## config.mk

```make
export PLATFORM = asap7
export DESIGN_NAME = alu_exec_ctrl
export DESIGN_NICKNAME = d
export VERILOG_FILES = /design/src/rtl/alu_exec_ctrl.sv
export SDC_FILE = /design/constraint.sdc
export NUM_CORES = 1
export LEC_CHECK = 0
export BUFFER_PORTS_ARGS = -buffer_cell BUFx2_ASAP7_75t_R
export CAP_MARGIN = 20
export CORE_ASPECT_RATIO = 1.5
export CORE_UTILIZATION = 57
export CORNER = TC
export DETAILED_ROUTE_END_ITERATION = 10
export PLACE_DENSITY = 0.91
export SYNTH_ARGS = -nofsm -noshare
export SYNTH_HDL_FRONTEND = slang
export SYNTH_SLANG_ARGS = --single-unit
```

## constraint.sdc

```tcl
# times in ps, capacitances in fF
create_clock -name clk -period 300 [get_ports clk]
set_clock_uncertainty 20 [all_clocks]
set_input_delay 60 -clock clk [delete_from_list [all_inputs] [get_ports clk]]
set_output_delay 60 -clock clk [all_outputs]
set_load 5 [all_outputs]
```

## src/rtl/alu_exec_ctrl.sv

```systemverilog
// alu_exec_ctrl
//   Execute-stage controller for an external combinational 8-bit add/subtract
//   ALU. Accepts one instruction at a time (valid/ready), registers the ALU
//   operands, captures the ALU result and flags, then writes the result back
//   into a 4-entry register file and updates the {C, O, Z} flag register.
//   One instruction takes three cycles: IDLE (accept) -> EXEC -> WB.
//
// Ports
//   clk, rst_n            clock, asynchronous active-low reset
//   instr_valid/ready     instruction handshake (ready only in IDLE)
//   instr_opc             00 LDI, 01 ADD, 10 SUB, 11 MOV
//   instr_rd/rs1/rs2      destination and source register addresses
//   instr_imm             immediate for LDI
//   alu_a, alu_b, alu_op  registered ALU operands / op (1 = add, 0 = sub)
//   alu_out, alu_flag_c/o ALU result (bit 8 unused here) and flags
//   done, result          write-back pulse and the value being written
//   flags                 {C, O, Z}
//   dbg_addr, dbg_data    combinational register-file read port

module alu_exec_ctrl #(
  parameter int NREGS = 4,
  parameter int W     = 8
) (
  input  logic         clk,
  input  logic         rst_n,
  input  logic         instr_valid,
  output logic         instr_ready,
  input  logic [1:0]   instr_opc,
  input  logic [1:0]   instr_rd,
  input  logic [1:0]   instr_rs1,
  input  logic [1:0]   instr_rs2,
  input  logic [W-1:0] instr_imm,
  output logic [W-1:0] alu_a,
  output logic [W-1:0] alu_b,
  output logic         alu_op,
  input  logic [W:0]   alu_out,
  input  logic         alu_flag_c,
  input  logic         alu_flag_o,
  output logic         done,
  output logic [W-1:0] result,
  output logic [2:0]   flags,
  input  logic [1:0]   dbg_addr,
  output logic [W-1:0] dbg_data
);

  localparam logic [1:0] OPC_LDI = 2'b00;
  localparam logic [1:0] OPC_ADD = 2'b01;
  localparam logic [1:0] OPC_SUB = 2'b10;
  localparam logic [1:0] OPC_MOV = 2'b11;

  typedef enum logic [1:0] {S_IDLE, S_EXEC, S_WB} state_t;

  state_t         state_reg, state_next;
  logic [1:0]     opc_reg, rd_reg;
  logic [W-1:0]   a_reg, b_reg, a_next, b_next;
  logic           op_reg, op_next;
  logic [W-1:0]   result_reg;
  logic           c_reg, o_reg;
  logic [2:0]     flags_reg;
  logic [W-1:0]   rf_reg [NREGS];
  logic           accept;
  logic           wb_arith;

  // The carry/borrow is taken from alu_flag_c, so alu_out[8] is not used.
  logic           unused_alu_msb;
  assign unused_alu_msb = alu_out[W];

  // ---------------------------------------------------------------- FSM
  always_ff @(posedge clk or negedge rst_n) begin
    if (!rst_n) state_reg <= S_IDLE;
    else        state_reg <= state_next;
  end

  always_comb begin
    state_next  = state_reg;
    instr_ready = 1'b0;
    done        = 1'b0;
    case (state_reg)
      S_IDLE: begin
        instr_ready = 1'b1;
        if (instr_valid) state_next = S_EXEC;
      end
      S_EXEC: state_next = S_WB;
      S_WB: begin
        done       = 1'b1;
        state_next = S_IDLE;
      end
      default: state_next = S_IDLE;
    endcase
  end

  assign accept   = instr_valid & instr_ready;
  assign wb_arith = (state_reg == S_WB) && ((opc_reg == OPC_ADD) || (opc_reg == OPC_SUB));

  // ------------------------------------------------------ operand select
  // Operands are read from the register file at accept time; a pending
  // write-back can never collide because accepts only happen in IDLE.
  always_comb begin
    a_next  = rf_reg[instr_rs1];
    b_next  = rf_reg[instr_rs2];
    op_next = 1'b1;
    case (instr_opc)
      OPC_LDI: begin
        a_next = instr_imm;
        b_next = '0;
      end
      OPC_SUB: op_next = 1'b0;
      OPC_MOV: b_next = '0;
      default: ;
    endcase
  end

  // ------------------------------------------------------ datapath regs
  always_ff @(posedge clk or negedge rst_n) begin
    if (!rst_n) begin
      a_reg      <= '0;
      b_reg      <= '0;
      op_reg     <= 1'b0;
      opc_reg    <= OPC_LDI;
      rd_reg     <= '0;
      result_reg <= '0;
      c_reg      <= 1'b0;
      o_reg      <= 1'b0;
      flags_reg  <= '0;
    end else begin
      if (accept) begin
        a_reg   <= a_next;
        b_reg   <= b_next;
        op_reg  <= op_next;
        opc_reg <= instr_opc;
        rd_reg  <= instr_rd;
      end
      if (state_reg == S_EXEC) begin
        result_reg <= alu_out[W-1:0];
        c_reg      <= alu_flag_c;
        o_reg      <= alu_flag_o;
      end
      // LDI/MOV leave the flags untouched.
      if (wb_arith) flags_reg <= {c_reg, o_reg, (result_reg == '0)};
    end
  end

  // ------------------------------------------------------- register file
  genvar gi;
  generate
    for (gi = 0; gi < NREGS; gi++) begin : g_rf
      localparam logic [1:0] IDX = 2'(gi);
      always_ff @(posedge clk or negedge rst_n) begin
        if (!rst_n)                                   rf_reg[gi] <= '0;
        else if ((state_reg == S_WB) && (rd_reg == IDX)) rf_reg[gi] <= result_reg;
      end
    end
  endgenerate

  assign alu_a    = a_reg;
  assign alu_b    = b_reg;
  assign alu_op   = op_reg;
  assign result   = result_reg;
  assign flags    = flags_reg;
  assign dbg_data = rf_reg[dbg_addr];

endmodule
```

After elaboration in Yosys (flattened, before gate mapping)
Index checks and enable logic that the tools add are counted.

Bits in latches: 0. Memory bits (writable): 0. Memory bits (read-only): 0. Output and inout port bits: 38. Memories kept: 0. Input port bits: 32. Flip-flop bits (word level): 68.

Equal/unequal tests: 10. Bitwise operators: 4. Div/mod/pow operators: 0. Mux-type cells: 16. Add/subtract/negate cells: 0. Multipliers: 0. Reduce and logical (&&, ||, !) cells: 11. Shift operators: 0. Order comparisons: 3.

Operators by type and width (count): $mux W8 (8); $bmux W8 S2 (3); $eq A2 B2 Y1 const B (6); $ge A3 B3 Y1 const B (3); $not A2 Y3 (3); $logic_not A8 Y1 (1); $eq A2 B1 Y1 const B (3); $logic_not A2 Y1 (3); $logic_and A1 B1 Y1 (5); $pmux W2 S2 (1); $mux W1 (3); $mux W2 (1); $ne A2 B2 Y1 const B (1); $reduce_or A2 Y1 (1); $and A1 B1 Y1 (1); $logic_or A1 B1 Y1 (1).

Logic depth before layout (Yosys ltp)
Gate-level depths: netlist of the first run.

Word-level depth: 5. Gate-level depth with buffers: 6. Mapped depth without buffers: 6.

Worst setup path after synthesis of the first run
No wires, ideal clock.

Path kind: input-to-output. From: input port dbg_addr[1]. To: output port dbg_data[0]. Cell stages on the path: 4. Buffers on the path: 1. Data arrival time: 184.6 ps. Required time: 220.0 ps. Path slack: 35.4 ps. Cells stage by stage: BUFx2 -> INVx1 -> OA211x2 -> AO21x1.

Cells in the longest elaborated chain, start to end: 4.

Ends and longest elaborated chain: start: declaration (RTL line 42) `input logic [1:0] dbg_addr,`; $not A2 Y3 (implied by the code) (RTL line 160) `assign dbg_data = rf_reg[dbg_addr];`; $bmux W8 S2 (RTL line 160); $mux W8 (implied by the code) (2 in a row) (RTL line 160); end: declaration (RTL line 43) `output logic [W-1:0] dbg_data`.

No other way between the ends. The select of a mux whose other input is x is not followed.

Final worst setup path of the first run
From: register rf_reg[17] (netlist name). To: output port dbg_data[1].

Cells in the longest elaborated chain, start to end: 3.

Ends and longest elaborated chain: start: declaration (RTL line 60) `logic [W-1:0] rf_reg [NREGS];`; start signal: indexed assignment (RTL line 150) `else if ((state_reg == S_WB) && (rd_reg == IDX)) rf_reg[gi] <= result_reg;`; $bmux W8 S2 (RTL line 160); $mux W8 (implied by the code) (2 in a row) (RTL line 160).

No other way between the ends. The select of a mux whose other input is x is not followed.

==> metrics, run 1 <==
GRT overflow 0; Final Power 1.40 mW; Yosys reg bits 68; Yosys cell types 24; Mean Syn Cell Area 0.135 sq um; Seq pwr share 34.8%; buffers added on ports 68; Cell Area, Synth 56.0 sq um; final setup slack of the worst path -7.83 ps; Routed wire per std cell 1.79 um; fmax 3250 MHz; pre-CTS setup slack 14.1 ps; CTS Sinks 68; row count 44; WP data arrival 228 ps; WL M3 674 um; first-pass GRT wire length 1980 um; Slew HR 70.9%; CTS Buf Count 9; crit path kind flip-flop to output port; Startpoint Class flip-flop; die height 14.1 um; period utilisation layout 103%; final setup vio count 8; routed wire length 1230 um; crit-path cells NAND2x1 -> OA211x2 -> AO21x1 -> BUFx3; Worst-Skew Late Latency 63 ps; post-synthesis sequential area ratio 46.0%; M4 WL 150 um; CP Data Required Time 220 ps; drt pass-1 iters 4; CTS tree done; max-slew violation count 0; Starting Density 58.6%; total track usage 10.9%; unrepaired setup endpoints after global routing true; LEAKAGE 48.5 nW; max reg flops 32; Async SR Flop Fraction 100%; Storage cell area 25.8 sq um; CORE AREA 95.6 sq um; Synth Warn # 1; status complete, but fails checks; hold depth 2; Clock Tree Root BUFx4; First DRT Iteration DRCs 126; Worst Path Max Fanout 2; Hold Vio Cnt, Final 0; Final Core Density 74.7%; Reg2Reg Setup Slack 33 ps; Placer Congestion 0.577; filler instances 456; Slew @ Worst Pin 93.1 ps; proportion of layout cells with a drive suffix above 1 41.6%; failing checks setup timing; worst stage delay on the critical path 66 ps; VDD IR max 5.40 mV; clock tree buffer depth 2; Crit-path slowest cell DFFASRHQNx1; min Tclk post-route 308 ps; M2 WL 359 um; FF-to-FF Start state_reg[0]; I/O pins 70; Final Net Count 625; Antenna diodes 0; Clk pin slew, worst setup/hold paths 23 ps; sw frac 38.4%; Die Span X 10.1 um; DP Wirelength 860 um; Multi-input gate area 25.2 sq um; Sw Pwr 539 uW; top_reg_cell synth DFFASRHQNx1; Worst R2R Path Depth 6; Via density 6.42; Mapped Cells 414; number of global-route vias before repair 4128; Worst Hold End opc_reg[1]; Critical Path Sink Type output port; ANT nets after route 0; Clock Power Share 14.2%; max-cap violation count 0; Hold/Removal Path Class primary input to flip-flop; Die ar. 143 sq um; via count 4401; Hold Startpoint instr_opc[1]; Comb power frac 51.0%; RR Endpoint alu_a[6]; largest net degree at the start of global routing 49; PD cells 19700 mW/mm^2; P&R area growth vs syn 27.4%; Internal 865 uW; DR DRC count 0; Clock H-tree levels 3
cells in the mapped netlist, types with 2 or more instances:
master	instances	area (sq um)
NAND2x1	74	6.47
DFFASRHQNx1	68	25.8
INVx1	59	2.58
OA211x2	49	5.72
OA21x2	42	4.29
AO21x1	39	3.41
NOR2x1	21	1.84
OR3x1	17	1.49
BUFx2	12	0.875
BUFx3	6	0.525
AND2x2	5	0.437
BUFx6f	5	0.729
OR4x1	3	0.306
AND4x1	2	0.204
NAND2x2	2	0.292
XOR2x2	2	0.321
per-stage QoR:
stage	instance area, sq um	TNS, ps	hold WS, ps	cells
finish	71.4	-33.8	4.21	686
global route	71.4	-88.0	-0.0459	686
CTS	70.7	-38.8	1.77	678
detailed placement	65.6	0	50.2	625
global placement	65.6	0	49.8	625
floorplan	58.9	0	18.8	481
cells in the final DEF, fill, tap and decap left out:
master	n
BUFx8	1
AND5x1	1
AND3x1	1
OR4x1	3
OR2x2	1
AND2x4	1
DFFASRHQNx1	68
INVx3	2
BUFx10	3
BUFx6f	4
INVx2	5
XOR2x2	2
NOR2x1	21
OA21x2	42
INVx4	2
BUFx4	9
OA211x2	49
TIEHIx1	68
AND2x2	5
BUFx3	46
AND4x1	2
BUFx2	74
INVx1	55
INVx6	1
NAND2x2	2
NAND2x1	74
AO21x1	39
OR3x1	17
power groups by stage:
stage | sequential, mW | clock (mW) | combinational [mW]
after global routing | 0.494 | 0.207 | 0.745
after floorplan | 0.517 | 0 | 0.462
after detailed placement | 0.535 | 0 | 0.563
after CTS | 0.488 | 0.199 | 0.690
after global placement | 0.533 | 0 | 0.554
final | 0.489 | 0.199 | 0.717
per-layer routing:
layer  GRT usage, %  up-vias  share of wire (%)
M2             22.2     2365                 29
M3             24.0      324                 55
M5             3.68        0                3.7
M6                0        0                  0
M4             3.33       53                 12
M1                -     1659                  -
M7                0        -                  0
critical path, delay by kind of cell, from the launching register on:
family,cells,cell delay (ps)
AND/OR/NAND/NOR,1,12
flip-flops,1,66
AO/OA/AOI/OAI,2,60
buffers and inverters,1,25
kinds of logic after synthesis:
group	after synthesis	share of synthesized area (%)
and+or+nand+nor	128	20.5
other	1	0.0781
xor gates and xnor gates	2	0.573
AOI/OAI and AO/OA	130	24.0
buffers and inverters	85	8.88
DFF	68	46.0
final cells by class:
class | count | share of cell area (%)
clock buffer | 12 | 2.10
clock inverter | 4 | 0.490
inverter | 61 | 3.90
multi-input combinational | 260 | 35.3
sequential | 68 | 36.1
tap | 88 | 3.60
tie | 68 | 4.17
timing repair buffer | 125 | 14.3
how the worst max path moves through the flow:
stage                      startpoint           to  slack (ps)  cells after the start
after floorplan           dbg_addr[1]  dbg_data[0]          35                      4
after global routing       rf_reg[17]  dbg_data[1]         -14                      4
after detailed placement  dbg_addr[0]  dbg_data[4]          14                      6
after global placement    dbg_addr[0]  dbg_data[6]          15                      6
final                      rf_reg[17]  dbg_data[1]          -8                      4
after CTS                  rf_reg[17]  dbg_data[1]          -7                      4
timing repair:
| action | 4_1_cts | 5_1_grt |
|---|---|---|
| hold buffers | 13 | 1 |
| endpoints found under the setup margin | 8 | 9 |
| setup buffers | 24 | 7 |
| endpoints found under the hold margin | 30 | 1 |
| pin swaps | 12 | 9 |
| gates resized for setup | 11 | 1 |
Note: power is estimated with default switching activity, not from simulation.
==> run 2: changes to the inputs <==
--- a/config.mk
+++ b/config.mk
@@ -8,10 +8,11 @@
 export BUFFER_PORTS_ARGS = -buffer_cell BUFx2_ASAP7_75t_R
 export CAP_MARGIN = 20
 export CORE_ASPECT_RATIO = 1.5
-export CORE_UTILIZATION = 57
+export CORE_UTILIZATION = 55
 export CORNER = TC
 export DETAILED_ROUTE_END_ITERATION = 10
-export PLACE_DENSITY = 0.91
+export PLACE_DENSITY = 0.89
+export SKIP_CTS_REPAIR_TIMING = 1
 export SYNTH_ARGS = -nofsm -noshare
 export SYNTH_HDL_FRONTEND = slang
 export SYNTH_SLANG_ARGS = --single-unit
==> run 2 against run 1 <==
  * The flow still finishes with violations (setup timing)
  * Critical path type unchanged
  * Largest cell class unchanged
  * Power fell by 1.0%
  * Sequential share of layout area fell by 0.23 points
  * Global-route usage fell by 1.2 points
==> metrics, run 2 (synthesis gave the netlist of run 1 again) <==
WL M3 663 um; Startpoint Class flip-flop; Final Core Density 72.0%; Die Span X 10.2 um; Final Net Count 628; pre-CTS setup slack 12.6 ps; sw frac 39.6%; Storage cell area 25.8 sq um; proportion of layout cells with a drive suffix above 1 41.8%; Clock H-tree levels 3; CTS tree done; final setup vio count 8; via count 4389; clock tree buffer depth 2; crit path kind flip-flop to output port; row count 45; Final Instance Count excl. Fillers 691; Antenna diodes 0; total track usage 9.79%; number of global-route vias before repair 3936; max reg flops 32; Slew HR 57.5%; VDD IR max 4.31 mV; design area 71.8 sq um; Multi-input gate area 25.2 sq um; routed wire length 1210 um; Placer Congestion 0.556; DR DRC count 0; Worst Path Max Fanout 4; Slew @ Worst Pin 136 ps; I/O pins 70; worst stage delay on the critical path 76 ps; most frequent cells in the layout 74 x NAND2x1, 74 x BUFx2, 68 x DFFASRHQNx1, 68 x TIEHIx1, 56 x INVx1; First DRT Iteration DRCs 94; crit-path cells NOR2x1 -> AO21x1 -> AO21x1 -> BUFx3; CP most frequent cell AO21x1; CP Data Required Time 220 ps; max-cap violation count 0; Clock Power Share 13.1%; drt pass-1 iters 3; unrepaired setup endpoints after global routing true; Routed wire per std cell 1.76 um; CORE AREA 99.7 sq um; WP buf/inv 1; Starting Density 56.2%; P&R area growth vs syn 28.2%; DP Wirelength 878 um; status complete, but fails checks; GRT overflow 0; CTS Sinks 68; final setup slack of the worst path -15.9 ps; Via density 6.35; first-pass GRT wire length 1830 um; Critical Path Sink Type output port; Crit-path slowest cell DFFASRHQNx1; final setup TNS -84.8 ps; top cell family by delay on the critical path flip-flops; fmax 3170 MHz; failing checks setup timing; CTS Buf Count 9; filler instances 498; Placed Instance Area 65.5 sq um; Sw Pwr 551 uW; period utilisation layout 105%; buffers added on ports 68; min Tclk post-route 316 ps; LEAKAGE 48.3 nW; Seq pwr share 36.8%; die height 14.4 um; WP data arrival 236 ps; ANT nets after route 0; Worst-Skew Late Latency 65 ps; Comb power frac 50.1%; max-slew violation count 0; Hold/Removal Path Class primary input to asynchronous set/reset pin; PD cells 19400 mW/mm^2; Hold Vio Cnt, Final 0; largest net degree at the start of global routing 52; Die ar. 147 sq um; M2 WL 370 um; Clk pin slew, worst setup/hold paths 26 ps; M4 WL 130 um; placed insts 626; Internal 839 uW; Clock Tree Root BUFx4
[run 2: cell type report]
| class | instances | area share [%] |
|---|---|---|
| repair buffers | 128 | 14.5 |
| tie cells | 68 | 4.14 |
| clock buffers | 9 | 1.28 |
| clock inverters | 7 | 1.58 |
| well taps | 90 | 3.65 |
| multi-input cells | 260 | 35.1 |
| flip-flops and latches | 68 | 35.9 |
| inverters | 61 | 3.86 |
[run 2: per-stage QoR]
| step | total power, mW | hold WS (ps) |
|---|---|---|
| after floorplan | 0.979 | 18.8 |
| after global placement | 1.09 | 50.0 |
| after detailed placement | 1.10 | 49.8 |
| after CTS | 1.28 | -19.2 |
| after global routing | 1.43 | 2.76 |
| final | 1.39 | 5.73 |
[run 2: worst min-delay path, delay by kind of cell]
family                 cells  cell delay, ps
buffers and inverters      3              63
[run 2: power groups by stage]
stage | clock (mW) | combinational [mW] | sequential [mW]
floorplan | 0 | 0.462 | 0.517
global placement | 0 | 0.555 | 0.532
detailed placement | 0 | 0.566 | 0.535
CTS | 0.183 | 0.568 | 0.527
global route | 0.192 | 0.725 | 0.517
finish | 0.182 | 0.696 | 0.511
[run 2: worst paths after layout]
path	from	end	slack, ps	depth (start not counted)
worst min register to register	alu_b[6]	alu_b[6]	49	2
max in group asynchronous	rst_n	rf_reg[1]	221	3
worst max-delay path	rf_reg[10]	dbg_data[2]	-16	4
worst max register to register	state_reg[0]	alu_a[6]	36	6
min in group clk	instr_valid	state_reg[0]	6	3
worst min-delay path	rst_n	rd_reg[1]	6	3
[run 2: routing by layer]
metal	global-route usage, %	part of all wire [%]	vias to the layer above
M1	-	-	1665
M2	20.2	31	2355
M3	20.9	55	319
M4	3.06	11	50
M5	3.64	4.0	0
M6	0	0	0
M7	0	0	-
==> run 3: changes to the inputs <==
--- a/config.mk
+++ b/config.mk
@@ -8,9 +8,11 @@
 export BUFFER_PORTS_ARGS = -buffer_cell BUFx2_ASAP7_75t_R
 export CAP_MARGIN = 20
 export CORE_ASPECT_RATIO = 1.5
+export CORE_MARGIN = 1.2
 export CORE_UTILIZATION = 55
 export CORNER = TC
 export DETAILED_ROUTE_END_ITERATION = 10
+export MAX_ROUTING_LAYER = M5
 export PLACE_DENSITY = 0.89
 export SKIP_CTS_REPAIR_TIMING = 1
 export SYNTH_ARGS = -nofsm -noshare
==> run 3 against run 2 <==
  * The run still ends with setup timing unresolved
  * Cell count is 0.58% higher
  * Register-to-register slack worse by 2 ps
  * Final area is essentially flat
  * Global-route usage up 2.2 points
  * Critical path depth is the same
  * Sequential power is 0.8% higher
  * Largest power group unchanged
==> metrics, run 3 (synthesis gave the netlist of run 1 again) <==
placed insts 629; Routed wire per std cell 1.72 um; Storage cell area 25.8 sq um; Starting Density 56.5%; Via density 6.28; max-cap violation count 0; CTS Buf Count 9; RR Endpoint alu_a[6]; Hold/Removal Path Class primary input to asynchronous set/reset pin; proportion of layout cells with a drive suffix above 1 41.7%; commonest non-fill, non-tap cell in the layout NAND2x1; most frequent cells in the layout 74 x NAND2x1, 72 x BUFx2, 68 x DFFASRHQNx1, 68 x TIEHIx1, 59 x INVx1; ANT nets after route 0; drt pass-1 iters 4; Reg2Reg Setup Slack 34 ps; Worst Path Max Fanout 3; First DRT Iteration DRCs 136; die height 14.8 um; WP data arrival 234 ps; Die Span X 10.6 um; filler instances 487; PD cells 19600 mW/mm^2; final setup slack of the worst path -14.0 ps; fmax 3180 MHz; VDD IR max 4.98 mV; max-slew violation count 0; Clock Power Share 14.0%; Placer Congestion 0.613; CP Data Required Time 220 ps; total track usage 12.0%; CTS Sinks 68; sw frac 38.4%; Critical Path Sink Type output port; Comb power frac 49.4%; Worst R2R Path Depth 6; period utilisation layout 105%; Slew @ Worst Pin 105 ps; Sw Pwr 540 uW; Die ar. 157 sq um; first-pass GRT wire length 1840 um; Multi-input gate area 25.2 sq um; Clock H-tree levels 3; Antenna diodes 0; I/O pins 70; Startpoint Class flip-flop; CTS tree done; DR DRC count 0; via count 4367; Slew HR 67.3%; DP Wirelength 883 um; final setup vio count 8; LEAKAGE 49.0 nW; unrepaired setup endpoints after global routing true; Worst-Skew Late Latency 63 ps; failing checks setup timing; Clock Tree Root BUFx4; Clk pin slew, worst setup/hold paths 24 ps; row count 45; CORE AREA 99.1 sq um; number of global-route vias before repair 3872; Seq pwr share 36.6%; Final Net Count 632; GRT overflow 0; Internal 867 uW; min Tclk post-route 314 ps; FF-to-FF Start state_reg[0]; Hold Vio Cnt, Final 0; max reg flops 32; largest net degree at the start of global routing 33; buffers added on ports 68; P&R area growth vs syn 28.4%; Final Instance Count excl. Fillers 695; crit path kind flip-flop to output port; pre-CTS setup slack 10.1 ps; routed wire length 1200 um; status complete, but fails checks; clock tree buffer depth 2; final setup TNS -82.0 ps
## run 3: metrics by stage
stage / utilization, % / power (mW) / hold WS [ps] / instance area, sq um
after floorplan: - / 0.979 / 18.8 / 58.9
after global placement: 66.3 / 1.09 / 50.0 / 65.7
after detailed placement: 66.3 / 1.10 / 50.2 / 65.7
after CTS: 68.2 / 1.30 / -12.0 / 67.6
after global routing: 72.6 / 1.45 / 2.75 / 71.9
final: 72.6 / 1.41 / 2.92 / 71.9
## run 3: power groups by stage
stage / clock network, mW / registers, mW / logic (mW)
final: 0.197 / 0.515 / 0.695
after global routing: 0.207 / 0.520 / 0.724
after CTS: 0.198 / 0.528 / 0.570
after detailed placement: 0 / 0.535 / 0.568
after global placement: 0 / 0.533 / 0.559
after floorplan: 0 / 0.517 / 0.462
## run 3: worst max path at each step
stage	start	to	slack, ps	cells past startpoint
after global placement	dbg_addr[0]	dbg_data[5]	11	6
after CTS	rf_reg[15]	dbg_data[7]	-21	4
after global routing	rf_reg[23]	dbg_data[7]	-22	4
after floorplan	dbg_addr[1]	dbg_data[0]	35	4
final	rf_reg[23]	dbg_data[7]	-14	4
after detailed placement	dbg_addr[0]	dbg_data[5]	10	6
## run 3: layer usage
metal | track usage (%) | routed length [um] | vias up
M7 | - | 0 | -
M6 | - | 0 | 0
M5 | 3.54 | 50 | 0
M4 | 2.63 | 112 | 45
M3 | 19.9 | 640 | 278
M2 | 18.7 | 391 | 2371
M1 | - | - | 1673
## run 3: final cells by class
class / count / share of cell area [%]
clock inverters: 5 / 0.710
flip-flops and latches: 68 / 35.9
repair buffers: 132 / 14.9
tie cells: 68 / 4.14
clock buffers: 11 / 1.85
multi-input cells: 260 / 35.1
inverters: 61 / 3.79
well taps: 90 / 3.65
## run 3: worst max-delay path: stages, from the launching register on
cell,delay [ps]
DFFASRHQNx1,71
NAND2x1,12
OA211x2,36
AO21x1,26
BUFx3,25
